## config.mk

```make
export PLATFORM = ihp-sg13g2
export DESIGN_NAME = mc_run_scheduler
export DESIGN_NICKNAME = d
export VERILOG_FILES = /design/src/rtl/mc_run_scheduler.sv
export SDC_FILE = /design/constraint.sdc
export NUM_CORES = 1
export LEC_CHECK = 0
export ABC_AREA = 1
export BUFFER_PORTS_ARGS = -buffer_cell sg13g2_buf_2
export CAP_MARGIN = 20
export CORE_MARGIN = 20
export CORE_UTILIZATION = 55
export CTS_CLUSTER_SIZE = 8
export DETAILED_ROUTE_END_ITERATION = 12
export PLACE_DENSITY = 0.91
export SLEW_MARGIN = 10
export SYNTH_ARGS = -nofsm -noshare
export SYNTH_HDL_FRONTEND = slang
export SYNTH_SLANG_ARGS = --single-unit
```

## constraint.sdc

```tcl
create_clock -name clk -period 2.8 [get_ports clk]
set_input_delay 0.14 -clock clk [delete_from_list [all_inputs] [get_ports clk]]
set_output_delay 0.14 -clock clk [all_outputs]
set_load 0.02 [all_outputs]
```

## src/rtl/mc_run_scheduler.sv

```systemverilog
// Monte-Carlo run scheduler: sequences LFSR seeding/advance and engine sample
// requests for N iterations, counts hits, and handles abort and engine timeout.
module mc_run_scheduler #(
    parameter int unsigned WIDTH   = 8,
    parameter int unsigned TIMEOUT = 16
) (
    input  logic             clk,
    input  logic             rst,
    input  logic             start_valid,
    output logic             start_ready,
    input  logic [WIDTH-1:0] num_of_iterations,
    input  logic             abort,
    output logic             load_seed,
    output logic             enable_rand,
    output logic             eng_req,
    input  logic             eng_ack,
    input  logic             eng_hit,
    output logic             busy,
    output logic             done,
    output logic [WIDTH-1:0] result,
    output logic             result_valid,
    output logic             aborted,
    output logic             timeout_err
);

    localparam int unsigned WAIT_W = (TIMEOUT > 1) ? $clog2(TIMEOUT) : 1;
    localparam logic [WAIT_W-1:0] WAIT_LAST = WAIT_W'(TIMEOUT - 1);

    typedef enum logic [2:0] {
        IDLE,
        SEED,
        CHECK,
        GEN,
        REQ,
        FINISH
    } state_t;

    state_t            r_state;
    logic [WIDTH-1:0]  r_n;
    logic [WIDTH-1:0]  r_iter_cnt;
    logic [WIDTH-1:0]  r_hit_cnt;
    logic [WAIT_W-1:0] r_wait_cnt;
    logic [WIDTH-1:0]  r_result;
    logic              r_result_valid;
    logic              r_aborted;
    logic              r_timeout_err;

    // Abort is only honoured while a run is actively stepping, not in IDLE/FINISH.
    logic w_abort_active;
    assign w_abort_active = abort && (r_state != IDLE) && (r_state != FINISH);

    always_ff @(posedge clk) begin
        if (rst) begin
            r_state        <= IDLE;
            r_n            <= '0;
            r_iter_cnt     <= '0;
            r_hit_cnt      <= '0;
            r_wait_cnt     <= '0;
            r_result       <= '0;
            r_result_valid <= 1'b0;
            r_aborted      <= 1'b0;
            r_timeout_err  <= 1'b0;
        end else if (w_abort_active) begin
            // Abort outranks a same-cycle eng_ack, so that sample is dropped.
            r_aborted <= 1'b1;
            r_state   <= FINISH;
        end else begin
            case (r_state)
                IDLE: begin
                    if (start_valid) begin
                        r_n            <= num_of_iterations;
                        r_iter_cnt     <= '0;
                        r_hit_cnt      <= '0;
                        r_wait_cnt     <= '0;
                        r_result_valid <= 1'b0;
                        r_aborted      <= 1'b0;
                        r_timeout_err  <= 1'b0;
                        r_state        <= SEED;
                    end
                end
                SEED: begin
                    r_state <= CHECK;
                end
                CHECK: begin
                    if (r_iter_cnt == r_n) begin
                        r_state <= FINISH;
                    end else begin
                        r_state <= GEN;
                    end
                end
                GEN: begin
                    r_state <= REQ;
                end
                REQ: begin
                    if (eng_ack) begin
                        r_iter_cnt <= r_iter_cnt + 1'b1;
                        r_hit_cnt  <= r_hit_cnt + WIDTH'(eng_hit);
                        r_wait_cnt <= '0;
                        r_state    <= CHECK;
                    end else if (r_wait_cnt == WAIT_LAST) begin
                        r_timeout_err <= 1'b1;
                        r_wait_cnt    <= '0;
                        r_state       <= FINISH;
                    end else begin
                        r_wait_cnt <= r_wait_cnt + 1'b1;
                    end
                end
                FINISH: begin
                    r_result       <= r_hit_cnt;
                    r_result_valid <= 1'b1;
                    r_state        <= IDLE;
                end
                default: begin
                    r_state <= IDLE;
                end
            endcase
        end
    end

    always_comb begin
        start_ready = (r_state == IDLE);
        busy        = (r_state != IDLE);
        load_seed   = (r_state == SEED);
        enable_rand = (r_state == SEED) || (r_state == GEN);
        eng_req     = (r_state == REQ);
        done        = (r_state == FINISH);
    end

    assign result       = r_result;
    assign result_valid = r_result_valid;
    assign aborted      = r_aborted;
    assign timeout_err  = r_timeout_err;

endmodule
```

==> results.sh, run 1 <==
export IMPL_worst_r2r_setup_slack_ns=1.22
export IMPL_fin_tns_setup_ns=0
export IMPL_cp_startpoint="r_state[2]$_SDFFE_PP0P_"
export IMPL_core_mm2=0.006516
export IMPL_dp_hpwl_um=5144
export IMPL_clkSlewWorstSetupHoldPaths_ns=0.04
export IMPL_cts_hold_buffers=0
export IMPL_remaining_drc_errors=0
export IMPL_num_tap_cells=0
export IMPL_ys_warn_count=1
export IMPL_grt_pass1_vias=1776
export IMPL_drv_fanout=0
export IMPL_post_route_cells_drive_above_1_share_pct=12.80
export IMPL_die_h_um=122.5
export IMPL_worst_ir_drop_vdd_mv=2.087
export IMPL_ys_seq_area_share_pct=54.92
export IMPL_detailedRoute_firstIterationViolations=93
export IMPL_crit_type="register to register"
export IMPL_syn2layout_area_growth_pct=19.52
export IMPL_grt_setup_unrepaired="false"
export IMPL_fmaxAchievable_ghz=0.6348
export IMPL_route_antenna_remaining_nets=0
export IMPL_grt_antenna_before_repair=0
export IMPL_syn_area_per_cell_um2=15.05
export IMPL_cts_resized_gates=0
export IMPL_yosys_cell_types_count=21
export IMPL_max_cap_viols=0
export IMPL_totalWireLength_um=6329
export IMPL_port_buffers=30
export IMPL_reg2reg_depth=9
export IMPL_maximum_number_of_pins_on_one_net_before_global_route_repair=9
export IMPL_critPathLaunchType="register"
export IMPL_place_inst=321
export IMPL_gr_total_overflow=0
export IMPL_worst_hold_startpoint="rst"
export IMPL_route_detailed_wl_per_inst_um=18.84
export IMPL_pre_repair_dr_iteration_count=4
export IMPL_signal_arrival_time_at_the_worst_endpoint_ns=1.69
export IMPL_numCtsBuffers=9
export IMPL_r2r_end="r_iter_cnt[7]$_SDFFE_PP0P_"
export IMPL_fin_worst_skew_ns=0.003842
export IMPL_cts_path_max_buffers=2
export IMPL_io_pins=31
export IMPL_via_cell_ratio=5.232
export IMPL_final_design_area_no_fill_mm2=0.004478
export IMPL_setup_viol=0
export IMPL_ys_ff_latch=42
export IMPL_post_cts_setup_buffer_count=0
export IMPL_vias=1758
export IMPL_cts_root_buf="sg13g2_buf_4"
export IMPL_timing_critical_path_fanout_max=8
export IMPL_fin_cells=336
export IMPL_num_rows=21
export IMPL_critPathCaptureType="register"
export IMPL_grt_pass1_wl_um=10570
export IMPL_cts_num_sinks=42
export IMPL_htree_levels=3
export IMPL_finalHoldViolations=0
export IMPL_number_of_instances_in_the_synthesized_netlist=249
export IMPL_power_density_mw_per_mm2=368.4
export IMPL_timing_final_max_slew_violations=0
export IMPL_antenna_cells=0
export IMPL_critPathCapture="r_iter_cnt[7]$_SDFFE_PP0P_"
export IMPL_floorplan_die_area_mm2=0.01501
export IMPL_initial_utilization_pct=57.50
export IMPL_ratio_of_final_minimum_period_to_clock_period_pct=56.26
export IMPL_worst_pin_slew_ns=0.2206
export IMPL_tritoncts_clock_tree="built"
export IMPL_postPlaceCellArea_mm2=0.004315
export IMPL_globalplace_congestion=0.5224
export IMPL_die_span_x_um=122.5
export IMPL_final_nets=346
export IMPL_p_leak_uw=0.1444
export IMPL_gr_usage_all_layers_pct=6.157
export IMPL_clock_latency_ns=0.22
export IMPL_req_time_crit_path_ns=2.92
export IMPL_power_uw=1650
export IMPL_timing_max_slew_rel_slack_pct=91.20
export IMPL_syn_area_mm2=0.003747
export IMPL_hold_path_class="primary input to register"
export IMPL_rr_startpoint="r_state[2]$_SDFFE_PP0P_"
export IMPL_timing_final_crit_period_ns=1.575
export IMPL_outcome="completed"
export IMPL_hold_worst_slack_ns=0.1016
[layout by cell type, fill, tap and decap left out, types with 11 or more instances in the layout]
master and count:
sg13g2_inv_1 42, sg13g2_buf_2 30, sg13g2_o21ai_1 23, sg13g2_nor3_1 17, sg13g2_tiehi 42, sg13g2_nand3_1 11, sg13g2_dfrbpq_1 42, sg13g2_nand2_1 29
sg13g2_a21oi_1 28, sg13g2_nor2_1 28
[worst min path at each step]
| stage | end | slack [ns] | cells after the start |
|---|---|---|---|
| final | aborted$_SDFFE_PP0P_ | 0.10 | 2 |
| after CTS | aborted$_SDFFE_PP0P_ | 0.09 | 2 |
| after global routing | aborted$_SDFFE_PP0P_ | 0.08 | 2 |
| after global placement | result[7]$_SDFFE_PP0P_ | 0.28 | 2 |
| after detailed placement | result[1]$_SDFFE_PP0P_ | 0.28 | 2 |
| after floorplan | aborted$_SDFFE_PP0P_ | 0.19 | 1 |
[cell families (layout without fill, tap and decap cells)]
logic type / after synthesis / count (layout) / synth area share (%)
xor+xnor: 6 / 6 / 2.324
other cells: 1 / 42 / 0.1937
buf+inv: 42 / 88 / 6.634
compound gates: 52 / 52 / 12.69
flops: 42 / 42 / 54.92
simple gates: 106 / 106 / 23.24
[flip-flops by register name, indices dropped and copies added, names as in the netlist]
register	count
result	8
r_n	8
r_state	3
r_wait_cnt	4
timeout_err	1
result_valid	1
aborted	1
r_iter_cnt	8
r_hit_cnt	8
[cell type report]
class	count	area, µm²
tie	42	304.8
sequential	42	2058
clock buffer	9	130.6
fill	329	2038
multi-input combinational	164	1433
timing repair buffer	37	323.0
clock inverter	6	32.66
inverter	36	196.0
[power by group]
| part | switching (µW) | internal [µW] |
|---|---|---|
| Sequential | 36.0 | 939 |
| Clock | 134 | 124 |
| Combinational | 277 | 140 |
[routing by layer]
| layer | up-vias | track usage [%] | wire length [µm] |
|---|---|---|---|
| Metal5 | - | 0 | 0 |
| Metal3 | 29 | 8.546 | 2507 |
| Metal2 | 765 | 17.21 | 3679 |
| Metal1 | 964 | - | - |
| Metal4 | 0 | 0 | 142 |
[synthesized netlist by cell type]
library cell | number | area share, %
sg13g2_a21o_1 | 1 | 0.34
sg13g2_nand4_1 | 1 | 0.29
sg13g2_xor2_1 | 2 | 0.77
sg13g2_a21oi_1 | 28 | 6.8
sg13g2_tiehi | 1 | 0.19
sg13g2_xnor2_1 | 4 | 1.5
sg13g2_buf_1 | 4 | 0.77
sg13g2_nor2_1 | 28 | 5.4
sg13g2_and2_1 | 2 | 0.48
sg13g2_nand3_1 | 11 | 2.7
sg13g2_nor2b_2 | 2 | 0.68
sg13g2_buf_2 | 1 | 0.24
sg13g2_nand2b_1 | 6 | 1.5
sg13g2_dfrbpq_1 | 42 | 55
sg13g2_nor2b_1 | 8 | 1.9
sg13g2_o21ai_1 | 23 | 5.6
sg13g2_nand2_2 | 2 | 0.58
sg13g2_nor3_1 | 17 | 4.1
sg13g2_nand2_1 | 29 | 5.6
sg13g2_buf_4 | 1 | 0.39
sg13g2_inv_1 | 36 | 5.2
[worst max-delay path, cell delays in order (launching register included)]
cell and delay [ns]:
sg13g2_dfrbpq_1 0.19, sg13g2_buf_1 0.15, sg13g2_nand3_1 0.23, sg13g2_nand3_1 0.19
sg13g2_nand3_1 0.19, sg13g2_buf_1 0.19, sg13g2_nor2b_2 0.12, sg13g2_nand3_1 0.12
sg13g2_nand2_1 0.06, sg13g2_nor2b_1 0.03
[stage by stage]
stage	setup WS [ns]	util, %
final	1.225	68.73
after global routing	1.030	68.73
after CTS	1.228	68.73
after detailed placement	1.250	66.22
after global placement	1.363	66.22
after floorplan	1.567	-
Note: power is estimated with default switching activity, not from simulation.
==> run 2: changes to the inputs <==
clock period = 1.5 ns   (was 2.8 ns; I/O delays follow)
==> results.sh, run 2 (synthesis gave the netlist of run 1 again) <==
export IMPL_timing_final_max_slew_violations=0
export IMPL_max_cap_viols=0
export IMPL_fillerInstances=304
export IMPL_worst_r2r_setup_slack_ns=0.13
export IMPL_reg2reg_depth=9
export IMPL_area_sequential_mm2=0.002058
export IMPL_wl_metal4_um=236
export IMPL_port_buffers=30
export IMPL_vias=1789
export IMPL_remaining_drc_errors=0
export IMPL_route_antenna_remaining_nets=0
export IMPL_rr_startpoint="r_state[0]$_SDFFE_PP0P_"
export IMPL_worstPathCellList="nor2_1 > nand2b_1 > nand3_1 > nand3_1 > buf_1 > nor2b_2 > nand2_2 > nand2_1 > nor2b_1"
export IMPL_cts_root_buf="sg13g2_buf_4"
export IMPL_num_rows=21
export IMPL_io_pins=31
export IMPL_num_tap_cells=0
export IMPL_worst_ir_drop_vdd_mv=5.478
export IMPL_maximum_number_of_pins_on_one_net_before_global_route_repair=9
export IMPL_antenna_cells=0
export IMPL_fin_worst_skew_ns=0.006422
export IMPL_post_route_cells_drive_above_1_share_pct=12.65
export IMPL_initial_utilization_pct=57.50
export IMPL_outcome="completed"
export IMPL_timing_critical_path_depth=9
export IMPL_critPathCaptureType="register"
export IMPL_cpLargestDelayFamily="simple AND/OR/NAND/NOR gates"
export IMPL_multi_input_area_mm2=0.001433
export IMPL_totalWireLength_um=6589
export IMPL_route_detailed_wl_per_inst_um=19.38
export IMPL_critPathLaunchType="register"
export IMPL_p_leak_uw=0.1484
export IMPL_setup_viol=0
export IMPL_core_mm2=0.006516
export IMPL_fmaxAchievable_ghz=0.7315
export IMPL_numCtsBuffers=9
export IMPL_floorplan_die_area_mm2=0.01501
export IMPL_routed_top_layer="Metal4"
export IMPL_htree_levels=3
export IMPL_route_metal3_wl_um=2541
export IMPL_clock_latency_ns=0.23
export IMPL_grt_antenna_before_repair=0
export IMPL_power_density_mw_per_mm2=693.9
export IMPL_crit_path_frequent_cell="sg13g2_nand3_1"
export IMPL_via_cell_ratio=5.262
export IMPL_req_time_crit_path_ns=1.61
export IMPL_pre_repair_dr_iteration_count=4
export IMPL_signal_arrival_time_at_the_worst_endpoint_ns=1.47
export IMPL_syn2layout_area_growth_pct=20.29
export IMPL_setup_ws_ns=0.1330
export IMPL_cts_num_sinks=42
export IMPL_final_nets=350
export IMPL_timing_critical_path_fanout_max=6
export IMPL_finalHoldViolations=0
export IMPL_r2r_end="r_iter_cnt[7]$_SDFFE_PP0P_"
export IMPL_worst_pin_slew_ns=0.2627
export IMPL_critPathMaxStageDelay_ns=0.21
export IMPL_cp_startpoint="r_state[0]$_SDFFE_PP0P_"
export IMPL_die_h_um=122.5
export IMPL_final_cell_mix="42 x sg13g2_inv_1, 42 x sg13g2_dfrbpq_1, 42 x sg13g2_tiehi, 30 x sg13g2_buf_2, 29 x sg13g2_nand2_1"
export IMPL_gr_total_overflow=0
export IMPL_ratio_of_final_minimum_period_to_clock_period_pct=91.13
export IMPL_detailedPlace_worstSlack_ns=0.06819
export IMPL_detailedRoute_firstIterationViolations=126
export IMPL_clkSlewWorstSetupHoldPaths_ns=0.04
export IMPL_timing_final_crit_period_ns=1.367
export IMPL_cts_hold_buffers=0
export IMPL_timing_max_slew_rel_slack_pct=89.52
export IMPL_die_span_x_um=122.5
export IMPL_cts_path_max_buffers=2
export IMPL_critPathCapture="r_iter_cnt[7]$_SDFFE_PP0P_"
export IMPL_globalplace_congestion=0.5212
export IMPL_drv_fanout=0
export IMPL_crit_type="register to register"
export IMPL_path_buf_inv=1
export IMPL_grt_pass1_vias=1765
export IMPL_fin_tns_setup_ns=0
export IMPL_tritoncts_clock_tree="built"
export IMPL_gr_usage_all_layers_pct=6.290
export IMPL_grt_setup_unrepaired="false"
export IMPL_metal2_length_um=3811
export IMPL_grt_pass1_wl_um=10680
export IMPL_dp_hpwl_um=5173
export IMPL_critical_path_slowest_cell="sg13g2_dfrbpq_1"
export IMPL_hold_path_class="primary input to register"
run 2: changes by cell type in the layout (fill, tap and decap cells not counted), sizes merged:
cell	delta
buf	+4
run 2: routing by layer:
| layer | vias to the layer above | track usage [%] |
|---|---|---|
| Metal3 | 33 | 8.314 |
| Metal4 | 0 | 0.3090 |
| Metal5 | - | 0 |
| Metal2 | 783 | 17.83 |
| Metal1 | 973 | - |
run 2: per-stage QoR:
| stage | cells | cell area, µm² | hold slack (ns) | util (%) | total power, µW |
|---|---|---|---|---|---|
| final | 340 | 4507 | 0.04798 | 69.17 | 3127 |
| after floorplan | 290 | 4044 | 0.1277 | - | 2369 |
| after global routing | 340 | 4507 | 0.02920 | 69.17 | 3290 |
| after global placement | 323 | 4329 | 0.2662 | 66.44 | 2595 |
| after CTS | 338 | 4492 | 0.03514 | 68.95 | 3117 |
| after detailed placement | 323 | 4329 | 0.2731 | 66.44 | 2628 |
run 2: power breakdown:
part | switching [µW] | internal [µW]
registers | 76.8 | 1750
logic | 534 | 274
clock network | 257 | 232
run 2: worst min-delay path by stage:
stage	from	to	slack [ns]	cells after the start
4_1_cts	rst	aborted$_SDFFE_PP0P_	0.04	2
5_1_grt	rst	result_valid$_SDFFE_PP0P_	0.03	2
2_1_floorplan	rst	aborted$_SDFFE_PP0P_	0.13	1
6_report	rst	aborted$_SDFFE_PP0P_	0.05	2
3_5_place_dp	rst	aborted$_SDFFE_PP0P_	0.27	2
3_3_place_gp	rst	r_state[2]$_SDFFE_PP0P_	0.27	2
run 2: final cells by class:
| class | instances | share of cell area [%] |
|---|---|---|
| Multi-Input combinational cell | 164 | 31.80 |
| Clock inverter | 6 | 0.7246 |
| Sequential cell | 42 | 45.65 |
| Timing Repair Buffer | 41 | 7.810 |
| Inverter | 36 | 4.348 |
| Clock buffer | 9 | 2.899 |
| Tie cell | 42 | 6.763 |
run 2: worst register-to-register path, stage by stage (launching register included):
cell,delay (ns)
sg13g2_dfrbpq_1,0.21
sg13g2_nor2_1,0.13
sg13g2_nand2b_1,0.13
sg13g2_nand3_1,0.13
sg13g2_nand3_1,0.18
sg13g2_buf_1,0.17
sg13g2_nor2b_2,0.11
sg13g2_nand2_2,0.07
sg13g2_nand2_1,0.04
sg13g2_nor2b_1,0.08
run 2: timing repair:
| action | in CTS | in global routing |
|---|---|---|
| setup endpoints to repair | 0 | 8 |
| setup buffers | 0 | 2 |
| gates resized for setup | 0 | 0 |
==> run 3: changes to the inputs <==
==> constraint.sdc (replaced) <==
create_clock -name clk -period 1.5 [get_ports clk]
set_input_delay 0.075 -clock clk [delete_from_list [all_inputs] [get_ports clk]]
set_output_delay 0.075 -clock clk [all_outputs]
set_load 0.1 [all_outputs]
==> results.sh, run 3 (synthesis gave the netlist of run 1 again) <==
export IMPL_outcome="completed"
export IMPL_die_h_um=122.5
export IMPL_cts_resized_gates=0
export IMPL_clock_latency_ns=0.22
export IMPL_ratio_of_final_minimum_period_to_clock_period_pct=86.89
export IMPL_via_cell_ratio=5.109
export IMPL_fillerInstances=321
export IMPL_grt_pass1_vias=1758
export IMPL_finalHoldViolations=0
export IMPL_route_metal3_wl_um=2489
export IMPL_fin_cells=338
export IMPL_worst_pin_slew_ns=0.2180
export IMPL_maximum_number_of_pins_on_one_net_before_global_route_repair=9
export IMPL_post_cts_setup_buffer_count=0
export IMPL_detailedRoute_firstIterationViolations=137
export IMPL_fin_worst_skew_ns=0.005983
export IMPL_timing_max_slew_rel_slack_pct=91.31
export IMPL_wl_metal4_um=157
export IMPL_metal2_length_um=3722
export IMPL_p_leak_uw=0.1447
export IMPL_crit_type="register to register"
export IMPL_globalplace_congestion=0.5144
export IMPL_timing_final_crit_period_ns=1.303
export IMPL_post_layout_utilization_of_the_core_pct=69.26
export IMPL_fmaxAchievable_ghz=0.7672
export IMPL_remaining_drc_errors=0
export IMPL_numCtsBuffers=9
export IMPL_clkSlewWorstSetupHoldPaths_ns=0.05
export IMPL_io_pins=31
export IMPL_grt_pass1_wl_um=10460
export IMPL_timing_final_max_slew_violations=0
export IMPL_route_antenna_remaining_nets=0
export IMPL_core_mm2=0.006516
export IMPL_initial_utilization_pct=57.50
export IMPL_detailedPlace_worstSlack_ns=0.2139
export IMPL_critPathLaunchType="register"
export IMPL_final_cell_mix="42 x sg13g2_tiehi, 41 x sg13g2_inv_1, 40 x sg13g2_dfrbpq_1, 30 x sg13g2_buf_2"
export IMPL_vias=1727
export IMPL_req_time_crit_path_ns=1.60
export IMPL_cts_path_max_buffers=2
export IMPL_num_rows=21
export IMPL_post_route_cells_drive_above_1_share_pct=14.50
export IMPL_timing_critical_path_fanout_max=6
export IMPL_totalWireLength_um=6370
export IMPL_cts_num_sinks=42
export IMPL_syn2layout_area_growth_pct=20.44
export IMPL_place_inst=323
export IMPL_dp_hpwl_um=5135
export IMPL_setup_viol=0
export IMPL_cts_root_buf="sg13g2_buf_4"
export IMPL_num_tap_cells=0
export IMPL_worst_ir_drop_vdd_mv=7.678
export IMPL_cts_hold_buffers=0
export IMPL_gr_usage_all_layers_pct=6.084
export IMPL_final_nets=348
export IMPL_htree_levels=3
export IMPL_route_detailed_wl_per_inst_um=18.85
export IMPL_port_buffers=30
export IMPL_max_cap_viols=0
export IMPL_tritoncts_clock_tree="built"
export IMPL_drv_fanout=0
export IMPL_setup_ws_ns=0.1966
export IMPL_antenna_cells=0
export IMPL_pre_repair_dr_iteration_count=4
export IMPL_grt_setup_unrepaired="false"
export IMPL_die_span_x_um=122.5
export IMPL_mostFrequentLayoutCell="sg13g2_tiehi"
export IMPL_power_density_mw_per_mm2=777.5
export IMPL_critPathCaptureType="register"
export IMPL_hold_path_class="primary input to register"
export IMPL_grt_antenna_before_repair=0
export IMPL_gr_total_overflow=0
export IMPL_signal_arrival_time_at_the_worst_endpoint_ns=1.40
export IMPL_floorplan_die_area_mm2=0.01501
==> run 3: cell count changes in the layout (fill, tap and decap cells not counted) <==
cell             before  now
sg13g2_buf_1         11    9
sg13g2_inv_2          0    1
sg13g2_inv_1         42   41
sg13g2_nor2_1        28   27
sg13g2_nor3_2         0    1
sg13g2_nand2_2        2    3
sg13g2_nand2_1       29   28
sg13g2_nor3_1        17   16
sg13g2_nor2_2         0    1
sg13g2_dfrbpq_1      42   40
sg13g2_dfrbpq_2       0    2
==> run 3: cell type report <==
class | instances | area (µm²) | share of cell area, %
Timing Repair Buffer | 39 | 337.5 | 7.479
Clock inverter | 6 | 32.66 | 0.7238
Tie cell | 42 | 304.8 | 6.755
Clock buffer | 9 | 130.6 | 2.895
Multi-Input combinational cell | 164 | 1448 | 32.09
Inverter | 36 | 197.8 | 4.383
Sequential cell | 42 | 2061 | 45.68
==> run 3: metal layers <==
metal | part of all wire, % | up-vias | global-route usage [%]
Metal5 | 0 | - | 0
Metal4 | 2.5 | 0 | 0
Metal3 | 39 | 22 | 8.847
Metal2 | 58 | 738 | 16.47
Metal1 | - | 967 | -
==> run 3: path summary, 6_finish.rpt <==
check | from | endpoint | slack, ns | cells after the start
max | r_state[1]$_SDFFE_PP0P_ | r_iter_cnt[7]$_SDFFE_PP0P_ | 0.20 | 9
min reg2reg | result[4]$_SDFFE_PP0P_ | result[4]$_SDFFE_PP0P_ | 0.29 | 2
max reg2reg | r_state[1]$_SDFFE_PP0P_ | r_iter_cnt[7]$_SDFFE_PP0P_ | 0.20 | 9
min | rst | r_state[2]$_SDFFE_PP0P_ | 0.03 | 2
==> run 3: power by group <==
group          switching (µW)  internal (µW)
clock network             249            232
logic                     914            278
registers                77.6           1760
==> run 3: metrics by stage <==
step	TNS, ns	hold slack (ns)	power [µW]	instance area (µm²)
2_1_floorplan	-1.342	0.1277	2791	4070
4_1_cts	0	0.02396	3527	4512
3_5_place_dp	0	0.2597	3047	4349
5_1_grt	0	0.02776	3670	4512
3_3_place_gp	0	0.2607	3010	4349
6_report	0	0.03199	3508	4512
==> run 3: critical path, stage by stage (launching register included) <==
cell and delay, ns:
sg13g2_dfrbpq_2 0.21, sg13g2_nor2_2 0.09, sg13g2_nand2b_1 0.11, sg13g2_nand3_1 0.14, sg13g2_nand3_1 0.19, sg13g2_buf_1 0.16
sg13g2_nor2b_2 0.10, sg13g2_nand2_2 0.07, sg13g2_nand2_1 0.04, sg13g2_nor2b_1 0.08
